### src/rtl/aquarium_sensor_bank.sv
// NCH-channel sensor register bank with per-channel threshold alarms and a registered manual/scan output.
// Define AQUARIUM_ALARM_SCAN_EN to make the scan visit only alarmed channels.
module aquarium_sensor_bank #(
  parameter int WIDTH    = 8,
  parameter int NCH      = 4,
  parameter int CHW      = 4,
  parameter int SCAN_DIV = 4
) (
  input  logic             CLK,
  input  logic             reset,
  input  logic             wr_en,
  input  logic [CHW-1:0]   wr_ch,
  input  logic [WIDTH-1:0] wr_data,
  input  logic             thr_we,
  input  logic [CHW-1:0]   thr_ch,
  input  logic [WIDTH-1:0] thr_lo,
  input  logic [WIDTH-1:0] thr_hi,
  input  logic             mode,
  input  logic [CHW-1:0]   sel_ch,
  input  logic [NCH-1:0]   alarm_clr,
  input  logic             err_clr,
  output logic [WIDTH-1:0] out_data,
  output logic [CHW-1:0]   out_ch,
  output logic             out_valid,
  output logic             scan_wrap,
  output logic [NCH-1:0]   alarm,
  output logic             err
);

  localparam int              CNTW     = (SCAN_DIV > 1) ? $clog2(SCAN_DIV) : 1;
  localparam logic [CNTW-1:0] CNT_LAST = CNTW'(SCAN_DIV - 1);
  localparam logic [CHW:0]    NCH_W    = (CHW + 1)'(NCH);
  localparam logic [CHW-1:0]  LAST_CH  = CHW'(NCH - 1);

  typedef enum logic [1:0] {MANUAL, SCAN, ERROR} state_t;

  logic [WIDTH-1:0] data_q [NCH];
  logic [WIDTH-1:0] lo_q   [NCH];
  logic [WIDTH-1:0] hi_q   [NCH];

  state_t           state, state_nxt;
  logic [CNTW-1:0]  cnt, cnt_nxt;
  logic [WIDTH-1:0] out_data_nxt;
  logic [CHW-1:0]   out_ch_nxt;
  logic             out_valid_nxt, scan_wrap_nxt, err_nxt;
  logic [NCH-1:0]   alarm_set;
  logic             sel_bad;
  logic [CHW-1:0]   scan_next, first_ch;
  logic             scan_wraps;

  // Channel indices that do not fit in the bank are decoded by compare, never used as raw array indices.
  function automatic logic [WIDTH-1:0] rd(input logic [WIDTH-1:0] arr [NCH], input logic [CHW-1:0] idx);
    logic [WIDTH-1:0] v;
    v = '0;
    for (int i = 0; i < NCH; i++)
      if (idx == CHW'(i)) v = arr[i];
    return v;
  endfunction

  assign sel_bad = {1'b0, sel_ch} >= NCH_W;

  always_comb begin
    alarm_set = '0;
    for (int i = 0; i < NCH; i++)
      if (wr_en && wr_ch == CHW'(i) && (wr_data < lo_q[i] || wr_data > hi_q[i]))
        alarm_set[i] = 1'b1;
  end

`ifdef AQUARIUM_ALARM_SCAN_EN
  logic [CHW-1:0] lowest, above;
  logic           found_above;
`endif

  always_comb begin
    scan_next  = (out_ch == LAST_CH) ? '0 : out_ch + CHW'(1);
    scan_wraps = (out_ch == LAST_CH);
    first_ch   = '0;
`ifdef AQUARIUM_ALARM_SCAN_EN
    lowest      = '0;
    above       = '0;
    found_above = 1'b0;
    // Descending search leaves the smallest alarmed index, overall and above the current one.
    if (alarm != '0) begin
      for (int j = NCH - 1; j >= 0; j--) begin
        if (alarm[j]) lowest = CHW'(j);
        if (alarm[j] && CHW'(j) > out_ch) begin
          above       = CHW'(j);
          found_above = 1'b1;
        end
      end
      first_ch   = lowest;
      scan_next  = found_above ? above : lowest;
      scan_wraps = !found_above;
    end
`endif
  end

  always_comb begin
    state_nxt     = state;
    cnt_nxt       = cnt;
    out_data_nxt  = out_data;
    out_ch_nxt    = out_ch;
    out_valid_nxt = out_valid;
    scan_wrap_nxt = 1'b0;
    err_nxt       = err;
    case (state)
      MANUAL: begin
        if (sel_bad) begin
          state_nxt     = ERROR;
          out_data_nxt  = '1;
          out_ch_nxt    = '1;
          out_valid_nxt = 1'b0;
          err_nxt       = 1'b1;
        end else if (mode) begin
          state_nxt     = SCAN;
          cnt_nxt       = '0;
          out_ch_nxt    = first_ch;
          out_data_nxt  = rd(data_q, first_ch);
          out_valid_nxt = 1'b1;
        end else begin
          out_ch_nxt    = sel_ch;
          out_data_nxt  = rd(data_q, sel_ch);
          out_valid_nxt = 1'b1;
        end
      end
      SCAN: begin
        out_valid_nxt = 1'b1;
        // Leaving scan holds the shown channel; sel_ch is picked up on the following edge.
        if (!mode) begin
          state_nxt    = MANUAL;
          out_data_nxt = rd(data_q, out_ch);
        end else if (cnt == CNT_LAST) begin
          cnt_nxt       = '0;
          out_ch_nxt    = scan_next;
          out_data_nxt  = rd(data_q, scan_next);
          scan_wrap_nxt = scan_wraps;
        end else begin
          cnt_nxt      = cnt + CNTW'(1);
          out_data_nxt = rd(data_q, out_ch);
        end
      end
      default: begin
        out_data_nxt  = '1;
        out_ch_nxt    = '1;
        out_valid_nxt = 1'b0;
        if (err_clr && !sel_bad) begin
          state_nxt = MANUAL;
          err_nxt   = 1'b0;
        end
      end
    endcase
  end

  always_ff @(posedge CLK) begin
    if (reset) begin
      for (int i = 0; i < NCH; i++) begin
        data_q[i] <= '0;
        lo_q[i]   <= '0;
        hi_q[i]   <= '1;
      end
      alarm     <= '0;
      state     <= MANUAL;
      cnt       <= '0;
      out_data  <= '0;
      out_ch    <= '0;
      out_valid <= 1'b0;
      scan_wrap <= 1'b0;
      err       <= 1'b0;
    end else begin
      for (int i = 0; i < NCH; i++) begin
        if (wr_en && wr_ch == CHW'(i)) data_q[i] <= wr_data;
        if (thr_we && thr_ch == CHW'(i)) begin
          lo_q[i] <= thr_lo;
          hi_q[i] <= thr_hi;
        end
      end
      alarm     <= (alarm & ~alarm_clr) | alarm_set;
      state     <= state_nxt;
      cnt       <= cnt_nxt;
      out_data  <= out_data_nxt;
      out_ch    <= out_ch_nxt;
      out_valid <= out_valid_nxt;
      scan_wrap <= scan_wrap_nxt;
      err       <= err_nxt;
    end
  end

endmodule

### config.mk
export PLATFORM = asap7
export DESIGN_NAME = aquarium_sensor_bank
export DESIGN_NICKNAME = d
export VERILOG_FILES = /design/src/rtl/aquarium_sensor_bank.sv
export SDC_FILE = /design/constraint.sdc
export NUM_CORES = 1
export LEC_CHECK = 0
export ABC_AREA = 1
export BUFFER_PORTS_ARGS = -buffer_cell BUFx2_ASAP7_75t_R
export CAP_MARGIN = 20
export CELL_PAD_IN_SITES_DETAIL_PLACEMENT = 1
export CELL_PAD_IN_SITES_GLOBAL_PLACEMENT = 2
export CORE_MARGIN = 1
export CORE_UTILIZATION = 35
export CORNER = TC
export DETAILED_ROUTE_END_ITERATION = 12
export PLACE_DENSITY_LB_ADDON = 0.1
export REMOVE_ABC_BUFFERS = 1
export SYNTH_ARGS = -nofsm -noshare
export SYNTH_HDL_FRONTEND = slang
export SYNTH_SLANG_ARGS = --single-unit
### constraint.sdc
# times in ps, capacitances in fF
create_clock -name CLK -period 243 [get_ports CLK]
set_input_delay 12.15 -clock CLK [delete_from_list [all_inputs] [get_ports CLK]]
set_output_delay 12.15 -clock CLK [all_outputs]
set_load 2 [all_outputs]
# After elaboration in Yosys (flattened, before gate mapping)
# Memories as Yosys holds them, arrays and structs flattened.
# Cells that the tools add are included.
totals:
  memories: 2
  output_inout_bits: 19
  word_cells: 159
  input_bits: 46
  ramBits: 64
  romBits: 0
  reg_bits: 55
  latchBits: 0
classes:
  div: 0
  bitwise: 14
  shift: 0
  eq_ne: 24
  n_addsub: 2
  order_cmp: 9
  muxes: 64
  n_reduce_logical: 32
  mul: 0
mem_list:
  columns: ["name", "depth", "word_bits", "rd", "rd_clocked_by_memory_dff", "write_ports", "line", "text"]
  rows:
  - ["hi_q", 4, 8, 4, 0, 4, "39", "logic [WIDTH-1:0] hi_q [NCH];"]
  - ["lo_q", 4, 8, 4, 0, 4, "38", "logic [WIDTH-1:0] lo_q [NCH];"]
ops:
  columns: ["cell", "n"]
  rows:
  - ["$mux W8", 24]
  - ["$eq A4 B2 Y1 const B", 10]
  - ["$gt A8 B8 Y1", 4]
  - ["$lt A8 B8 Y1", 4]
  - ["$mux W1", 21]
  - ["$eq A4 B1 Y1 const B", 5]
  - ["$logic_not A4 Y1", 5]
  - ["$mux W4", 5]
  - ["$mux W2", 8]
  - ["$pmux W8 S2", 1]
  - ["$logic_and A1 B1 Y1", 13]
  - ["$ne A2 B2 Y1 const B", 6]
  - ["$or A1 B1 Y1", 8]
  - ["$pmux W2 S2", 2]
  - ["$pmux W4 S2", 1]
  - ["$reduce_and A3 Y1", 2]
  - ["$add A4 B1 Y4 const B", 1]
  - ["$and A4 B4 Y4", 1]
  - ["$ge A4 B3 Y1 const B", 1]
  - ["$logic_or A1 B1 Y1", 4]
  - ["$not A4 Y4", 1]
  - ["$or A4 B4 Y4", 1]
  - ["$pmux W1 S2", 2]
  - ["$reduce_and A4 Y1", 1]
  - ["other kinds (11)", 14]

# Depth between registers and ports, before layout
# Gate-level depths: netlist of the first run.
depth:
  depth_word: 10
  depth_mapped: 10
  depth_no_buf: 9

# Worst setup path before layout of the first run
# Ideal clock, no wire load.
synth_path:
  kind: "register -> register"
  from: "reg state[1]"
  to: "reg out_ch[2]"
  slack_ps: -6.4
  setup_ps: 21.5
  arrival_time_ps: 227.8
  path_buffers: 0
  required_ps: 221.5
  path_stages_with_launch: 8
  period_less_slack_ps: 249.4
  path_cell_list: "DFFHQNx1 > NAND2x1 > INVx1 > NAND2x2 > INVx2 > OR3x1 > AO21x1 > AOI21x1"
synth_via:
  elab_chain_len: 3
  elab_cells_between_ends: 6
  cone_classes: "eq/ne: 3; mux: 1; reduce/logical: 2"
synth_rtl:
  columns: ["element", "line", "text"]
  rows:
  - ["start, declared", "41", "state_t state, state_nxt;"]
  - ["start signal, assigned", "178", "state <= state_nxt;"]
  - ["$eq A2 B1 Y1", "106", "case (state)"]
  - ["$ne A2 B2 Y1 (no line)", null, null]
  - ["$reduce_and A2 Y1 (no line)", null, null]
  - ["end signal, assigned", "181", "out_ch <= out_ch_nxt;"]
  - ["end, declared", "23", "output logic [CHW-1:0] out_ch,"]
# Parallel ways exist; a longest one is shown, timed or not.
# A chain may end at the register's enable or synchronous reset.

# Worst setup path in the final report of the first run
layout_path:
  from: "reg out_ch[0]"
  to: "reg out_data[4]"
layout_via:
  elab_chain_len: 10
  elab_cells_between_ends: 21
  cone_classes: "add/sub: 1; eq/ne: 6; mux: 12; reduce/logical: 2"
layout_rtl:
  columns: ["element", "line", "text"]
  rows:
  - ["$add A4 B1 Y4 / $eq A4 B2 Y1 (equally long branches)", "75, 56", null]
  - ["$mux W4", "75", "scan_next = (out_ch == LAST_CH) ? '0 : out_ch + CHW'(1);"]
  - ["$logic_not A4 Y1", "56", "if (idx == CHW'(i)) v = arr[i];"]
  - ["$mux W8 (4 in a row)", "56", null]
  - ["$mux W8", "132", "end else if (cnt == CNT_LAST) begin"]
  - ["$mux W8 (*)", "129", "if (!mode) begin"]
  - ["$pmux W8 S2 (*)", "106", null]
  - ["end signal, assigned", "180", "out_data <= out_data_nxt;"]
  - ["end, declared", "22", "output logic [WIDTH-1:0] out_data,"]
# Every way passes the cells marked *; elsewhere a longest branch is shown, timed or not.

==> results.cfg, run 1 <==
[sta]
hold_violations = 0
slew_headroom = 0.6934
setup_slack_ps = -8.747
finalMaxSlewViolations = 0
fin_setup_tns_ps = -34.95
tightest_slew_ps = 98.11
rsz0062_at_grt = true
fin_crit_ps = 251.7
clock_skew_ps = 4.870
max_freq_mhz = 3972
finalCritPeriodShare = 1.036
setup_viol = 8

[die]
die_x_um = 19.89
fp.dieH_um = 19.89
num_io_pins = 65
fp-row-count = 65
dieArea_sq_um = 395.4
core_sq_um = 312.7
initial_core_util = 0.3580

[worst_setup_path]
critical_path.startpoint_type = register
critPathBufInv = 3
cp.required_ps = 313
cp_max_fo = 6
max_stage_delay_ps = 61
cp-end-kind = register
crit_path_cell_trace = BUFx3 -> BUFx6f -> NOR2x2 -> NAND2x2 -> BUFx6f -> OAI22x1 -> NOR2x1 -> AOI21x1 -> NAND2x1 -> NOR2x1
arrival_ps = 322
cp_top_family = buffers and inverters
critical_path_class = reg2reg
cpMaxStageDelayCell = DFFHQNx1

[clocking]
clkTransAtPathRegs_ps = 14
cts_root_buf = BUFx4
clk_latency_ps = 85
cts_tree = built
cts_buffer_depth = 2
cts-htree-levels = 4
clock-sinks = 119
cts-buffers-inserted = 17

[yosys]
synth.avg_cell_area_sq_um = 0.1238
yosysMostFrequentCell = NAND2x1
synth_area_leaders = DFFHQNx1 (31%), NAND2x1 (10%), AOI22x1 (5.6%)
ys_ff_latch = 119
synthFlopType = DFFHQNx1
synth-async-reset-ratio = 0
yosysTopAreaCellShare = 0.3099
seq_area_frac_synth = 0.3099
yosys_warnings = 1
syn_inst = 904
yosys-top-cells-count = NAND2x1 (133), INVx1 (124), DFFHQNx1 (119), NOR2x1 (70), AOI21x1 (49)
syn_area_sq_um = 112.0
synth_cell_types = 38
yosys.area.top_type = DFFHQNx1

[global_route]
grt_use_total = 0.09136
grt_pass1_vias = 8571
grt_max_degree = 41
overflow = 0
grt_pass1_wl_um = 4396

[drt]
wl_per_cell_um = 2.286
drt-initial-drc-count = 117
drt_pass1_iterations = 4
drc = 0
vias = 8244
viasPerCell = 6.648
wl_um = 2835
antenna_left = 0

[finish]
final_core_util = 0.4334
drive_gt1_frac = 0.4009
nNetsFinal = 1147
n_fill_cell = 2046
antennaDiodeCount = 0
design_area_sq_um = 135.5
multi_input_area_sq_um = 67.32
area_delta_synth_final_pct = 21.06
register_area_sq_um = 34.70

[run_status]
violations = setup timing
outcome = finished with violations

[hold_path]
hp-class = in2reg

[flow_run]
maxCapViolCount = 0

[placed_design]
io_buffers = 64
routabilityCongestion = 0.5481
dpl.hpwl_um = 2161
dpl_cell_area_sq_um = 123.6

[power_and_ir_drop]
p_per_area_mw_per_mm2 = 11020
p_leak_nw = 125.6
ir_worst_vdd_v = 0.005027
[power by group]
| group | internal [mW] | switching (mW) | leakage, nW |
|---|---|---|---|
| registers | 0.603 | 0.0115 | 26.0 |
| logic | 0.128 | 0.155 | 93.1 |
| clock network | 0.360 | 0.237 | 6.45 |
[routing by layer]
metal,vias to the layer above,track usage,wire (um)
M1,3357,-,-
M2,4619,0.1717,1011
M3,216,0.2212,1623
M4,52,0.02303,131
M5,0,0.02018,69
M6,0,0,0
M7,-,0,0
[final timing paths]
path               from           to  slack (ps)  depth (start not counted)
max           out_ch[0]  out_data[4]          -9                         10
min           sel_ch[3]    out_valid           2                          5
max reg2reg   out_ch[0]  out_data[4]          -9                         10
min reg2reg  hi_q[0][1]   hi_q[0][1]          57                          1
[registers in the layout (all words and copies together), names as in the netlist]
signal and cells:
data_q 32, hi_q 32, lo_q 32, out_data 8
alarm 4, out_ch 4, cnt 2, state 2
err 1, out_valid 1, scan_wrap 1
[per-stage QoR]
stage	cells	setup WS (ps)	hold slack, ps	power, mW
3_5_place_dp	1123	-13.14	42.20	0.8881
5_1_grt	1240	-16.64	0.6936	1.534
6_report	1240	-8.747	1.619	1.494
4_1_cts	1232	-6.957	0.2213	1.498
2_1_floorplan	856	-63.39	6.859	0.7903
3_3_place_gp	1123	-5.317	41.74	0.8839
[kinds of logic after synthesis]
logic type               synth area share
buffers and inverters             0.09194
XOR/XNOR                          0.06589
AND/OR/NAND/NOR                    0.2509
adder cells (fa/ha/maj)          0.005860
flip-flops                         0.3099
AO/OA/AOI/OAI                      0.2754
[final cells by class]
class	instances	share of cell area
Clock buffer	26	0.03259
Clock inverter	2	0.001076
Inverter	134	0.04583
Multi-Input combinational cell	603	0.4967
Sequential cell	119	0.2560
Tap cell	130	0.02797
Timing Repair Buffer	226	0.1398
[cell usage in the layout (no fill, tap or decap), types with 3 or more instances in the layout]
cell	netlist	final
AND2x2	33	33
AND3x1	12	12
AO21x1	22	22
AO22x1	28	28
AO22x2	7	7
AOI211x1	4	4
AOI21x1	49	49
AOI221x1	3	3
AOI22x1	43	43
BUFx10	0	17
BUFx2	21	144
BUFx3	20	62
BUFx4f	5	7
BUFx6f	1	21
DFFHQNx1	119	119
INVx1	124	122
INVx2	6	8
MAJx2	5	5
NAND2x1	133	129
NAND2x2	5	9
NAND3x1	12	12
NOR2x1	70	68
NOR2x2	8	10
OA211x2	33	33
OA21x2	25	25
OAI21x1	35	35
OAI22x1	3	3
OR2x2	10	10
OR3x1	11	11
XNOR2x2	16	16
XOR2x2	30	30
[worst register-to-register path, stage delays in order (launching register included)]
cell,delay [ps]
DFFHQNx1,61
BUFx3,30
BUFx6f,20
NOR2x2,13
NAND2x2,15
BUFx6f,25
OAI22x1,19
NOR2x1,17
AOI21x1,15
NAND2x1,14
NOR2x1,11
[timing repair]
action                                  in CTS  in global routing
setup buffers                                3                  6
gates resized for setup                      4                 16
endpoints found under the setup margin       8                 12
hold endpoints to repair                    84                  4
pin swaps                                   14                 14
hold buffers                                78                  2
Power figures use the tool's default switching activity.
==> run 2, diff against run 1 <==
--- a/config.mk
+++ b/config.mk
@@ -14,8 +14,9 @@
 export CORE_UTILIZATION = 35
 export CORNER = TC
 export DETAILED_ROUTE_END_ITERATION = 12
-export PLACE_DENSITY_LB_ADDON = 0.1
+export PLACE_DENSITY = 0.8
 export REMOVE_ABC_BUFFERS = 1
+export SKIP_LAST_GASP = 1
 export SYNTH_ARGS = -nofsm -noshare
 export SYNTH_HDL_FRONTEND = slang
 export SYNTH_SLANG_ARGS = --single-unit
==> results.cfg, run 2 (synthesis gave the netlist of run 1 again) <==
[drt]
wl_m4_um = 117
antenna_left = 0
wl_per_cell_um = 2.022
vias = 8134
drc = 0
drt-initial-drc-count = 100
wl_m3_um = 1353
wl_um = 2522
wl_m2_um = 1010
viasPerCell = 6.523
drt_pass1_iterations = 4

[global_route]
grt_pass1_wl_um = 3998
grt_use_total = 0.08076
grt_max_degree = 41
grt_pass1_vias = 8124
overflow = 0

[finish]
register_area_sq_um = 34.72
layout_commonest_cell = BUFx2
final_core_util = 0.4389
top_regs = data_q (32), hi_q (32), lo_q (32)
antennaDiodeCount = 0
drive_gt1_frac = 0.4011
multi_input_area_sq_um = 67.10
nNetsFinal = 1150
area_delta_synth_final_pct = 22.59
final_cell_mix = BUFx2 (151), NAND2x1 (132), INVx1 (124), DFFHQNx1 (118), NOR2x1 (69)
n_fill_cell = 2064

[die]
initial_core_util = 0.3580
fp-row-count = 65
die_x_um = 19.89
dieArea_sq_um = 395.4
fp.dieH_um = 19.89
num_io_pins = 65
core_sq_um = 312.7

[worst_setup_path]
r2r_end = out_data[1]
cp_max_fo = 6
cp-end-kind = register
cp-startpoint = out_ch[0]
crit_path_cell_trace = BUFx3 -> BUFx6f -> NOR2x2 -> NAND2x2 -> BUFx6f -> NOR2x1 -> AOI211x1 -> AOI21x1 -> NAND2x1 -> AOI21x1
critical_path.startpoint_type = register
cp.required_ps = 311
critical_path_class = reg2reg
cpMaxStageDelayCell = DFFHQNx1
r2r_cells = 10
max_stage_delay_ps = 60
r2r_setup_slack_ps = -0.08
arrival_ps = 312
worstSetupEndpoint = out_data[1]
worstReg2RegStart = out_ch[0]

[sta]
slew_headroom = 0.7060
hold_violations = 0
max_freq_mhz = 4114
finalMaxSlewViolations = 0
finalCritPeriodShare = 1.000
fin_crit_ps = 243.1
tightest_slew_ps = 94.07
setup_slack_ps = -0.07722
rsz0062_at_grt = true
clock_skew_ps = 5.345
setup_viol = 1

[run_status]
violations = setup timing
outcome = finished with violations

[clocking]
cts_tree = built
clkTransAtPathRegs_ps = 15
cts_buffer_depth = 2
clk_latency_ps = 84
cts-htree-levels = 4
cts_root_buf = BUFx4
clock-sinks = 119
cts-buffers-inserted = 17

[power_and_ir_drop]
power_mw = 1.698
p_per_area_mw_per_mm2 = 12370
p_leak_nw = 128.4
ir_worst_vdd_v = 0.004195

[flow_run]
maxCapViolCount = 0

[placed_design]
routabilityCongestion = 0.5479
io_buffers = 64
dpl.hpwl_um = 1901

[hold_path]
hp-class = in2reg
[run 2: changes by cell type in the layout (fill, tap and decap cells not counted), moves of 2 or more]
cell,delta
BUFx3,-2
BUFx24,+4
BUFx6f,-2
INVx3,+2
INVx1,+2
BUFx4f,-6
INVx2,-2
BUFx10,+3
NAND2x2,-3
NAND2x1,+3
BUFx2,+7
[run 2: worst min-delay path by stage]
| stage | start | end | slack, ps | cells after the start |
|---|---|---|---|---|
| finish | wr_en | alarm[2] | 4 | 5 |
| global route | thr_hi[3] | hi_q[3][3] | 0.6 | 5 |
| CTS | thr_hi[3] | hi_q[3][3] | 0.1 | 5 |
| detailed placement | alarm_clr[1] | alarm[1] | 42 | 3 |
| global placement | alarm_clr[0] | alarm[0] | 42 | 3 |
| floorplan | reset | alarm[0] | 7 | 1 |
[run 2: layout make-up]
type | count | share of cell area
Inverter | 134 | 0.04504
Clock inverter | 5 | 0.002868
Tap cell | 130 | 0.02762
Timing Repair Buffer | 229 | 0.1381
Sequential cell | 119 | 0.2529
Multi-Input combinational cell | 603 | 0.4888
Clock buffer | 27 | 0.04461
[run 2: timing repair]
action | CTS | global route
endpoints found under the setup margin | 4 | 11
hold buffers | 86 | 1
gates resized for setup | 1 | 7
hold endpoints to repair | 82 | 1
pin swaps | 3 | 16
setup buffers | 1 | 7
[run 2: through the flow]
stage	instance area [sq um]	hold slack (ps)	cells	setup slack, ps	TNS [ps]
4_1_cts	136.4	0.1303	1239	-0.7646	-0.7646
3_3_place_gp	123.4	41.82	1120	0.01782	0
2_1_floorplan	107.8	6.859	856	-63.39	-1835
5_1_grt	137.3	0.5602	1247	-11.04	-58.85
6_report	137.3	3.633	1247	-0.07722	-0.07722
3_5_place_dp	123.4	42.31	1120	-2.978	-10.33
[run 2: routing by layer]
metal,up-vias,share of wire,GRT usage
M4,47,0.046,0.02002
M5,0,0.016,0.01464
M1,3367,-,-
M2,4482,0.40,0.1700
M7,-,0,0
M3,238,0.54,0.1827
M6,0,0,0
[run 2: power breakdown]
group | leakage [nW] | internal [mW] | switching [mW]
clock network | 9.76 | 0.540 | 0.268
registers | 26.1 | 0.602 | 0.0112
logic | 92.6 | 0.126 | 0.150
[run 2: worst max-delay path: cells and delay by family (launching register included)]
kind                   cells  cell delay [ps]
AO/OA/AOI/OAI              3               42
flip-flops                 1               60
AND/OR/NAND/NOR            4               52
buffers and inverters      3               72
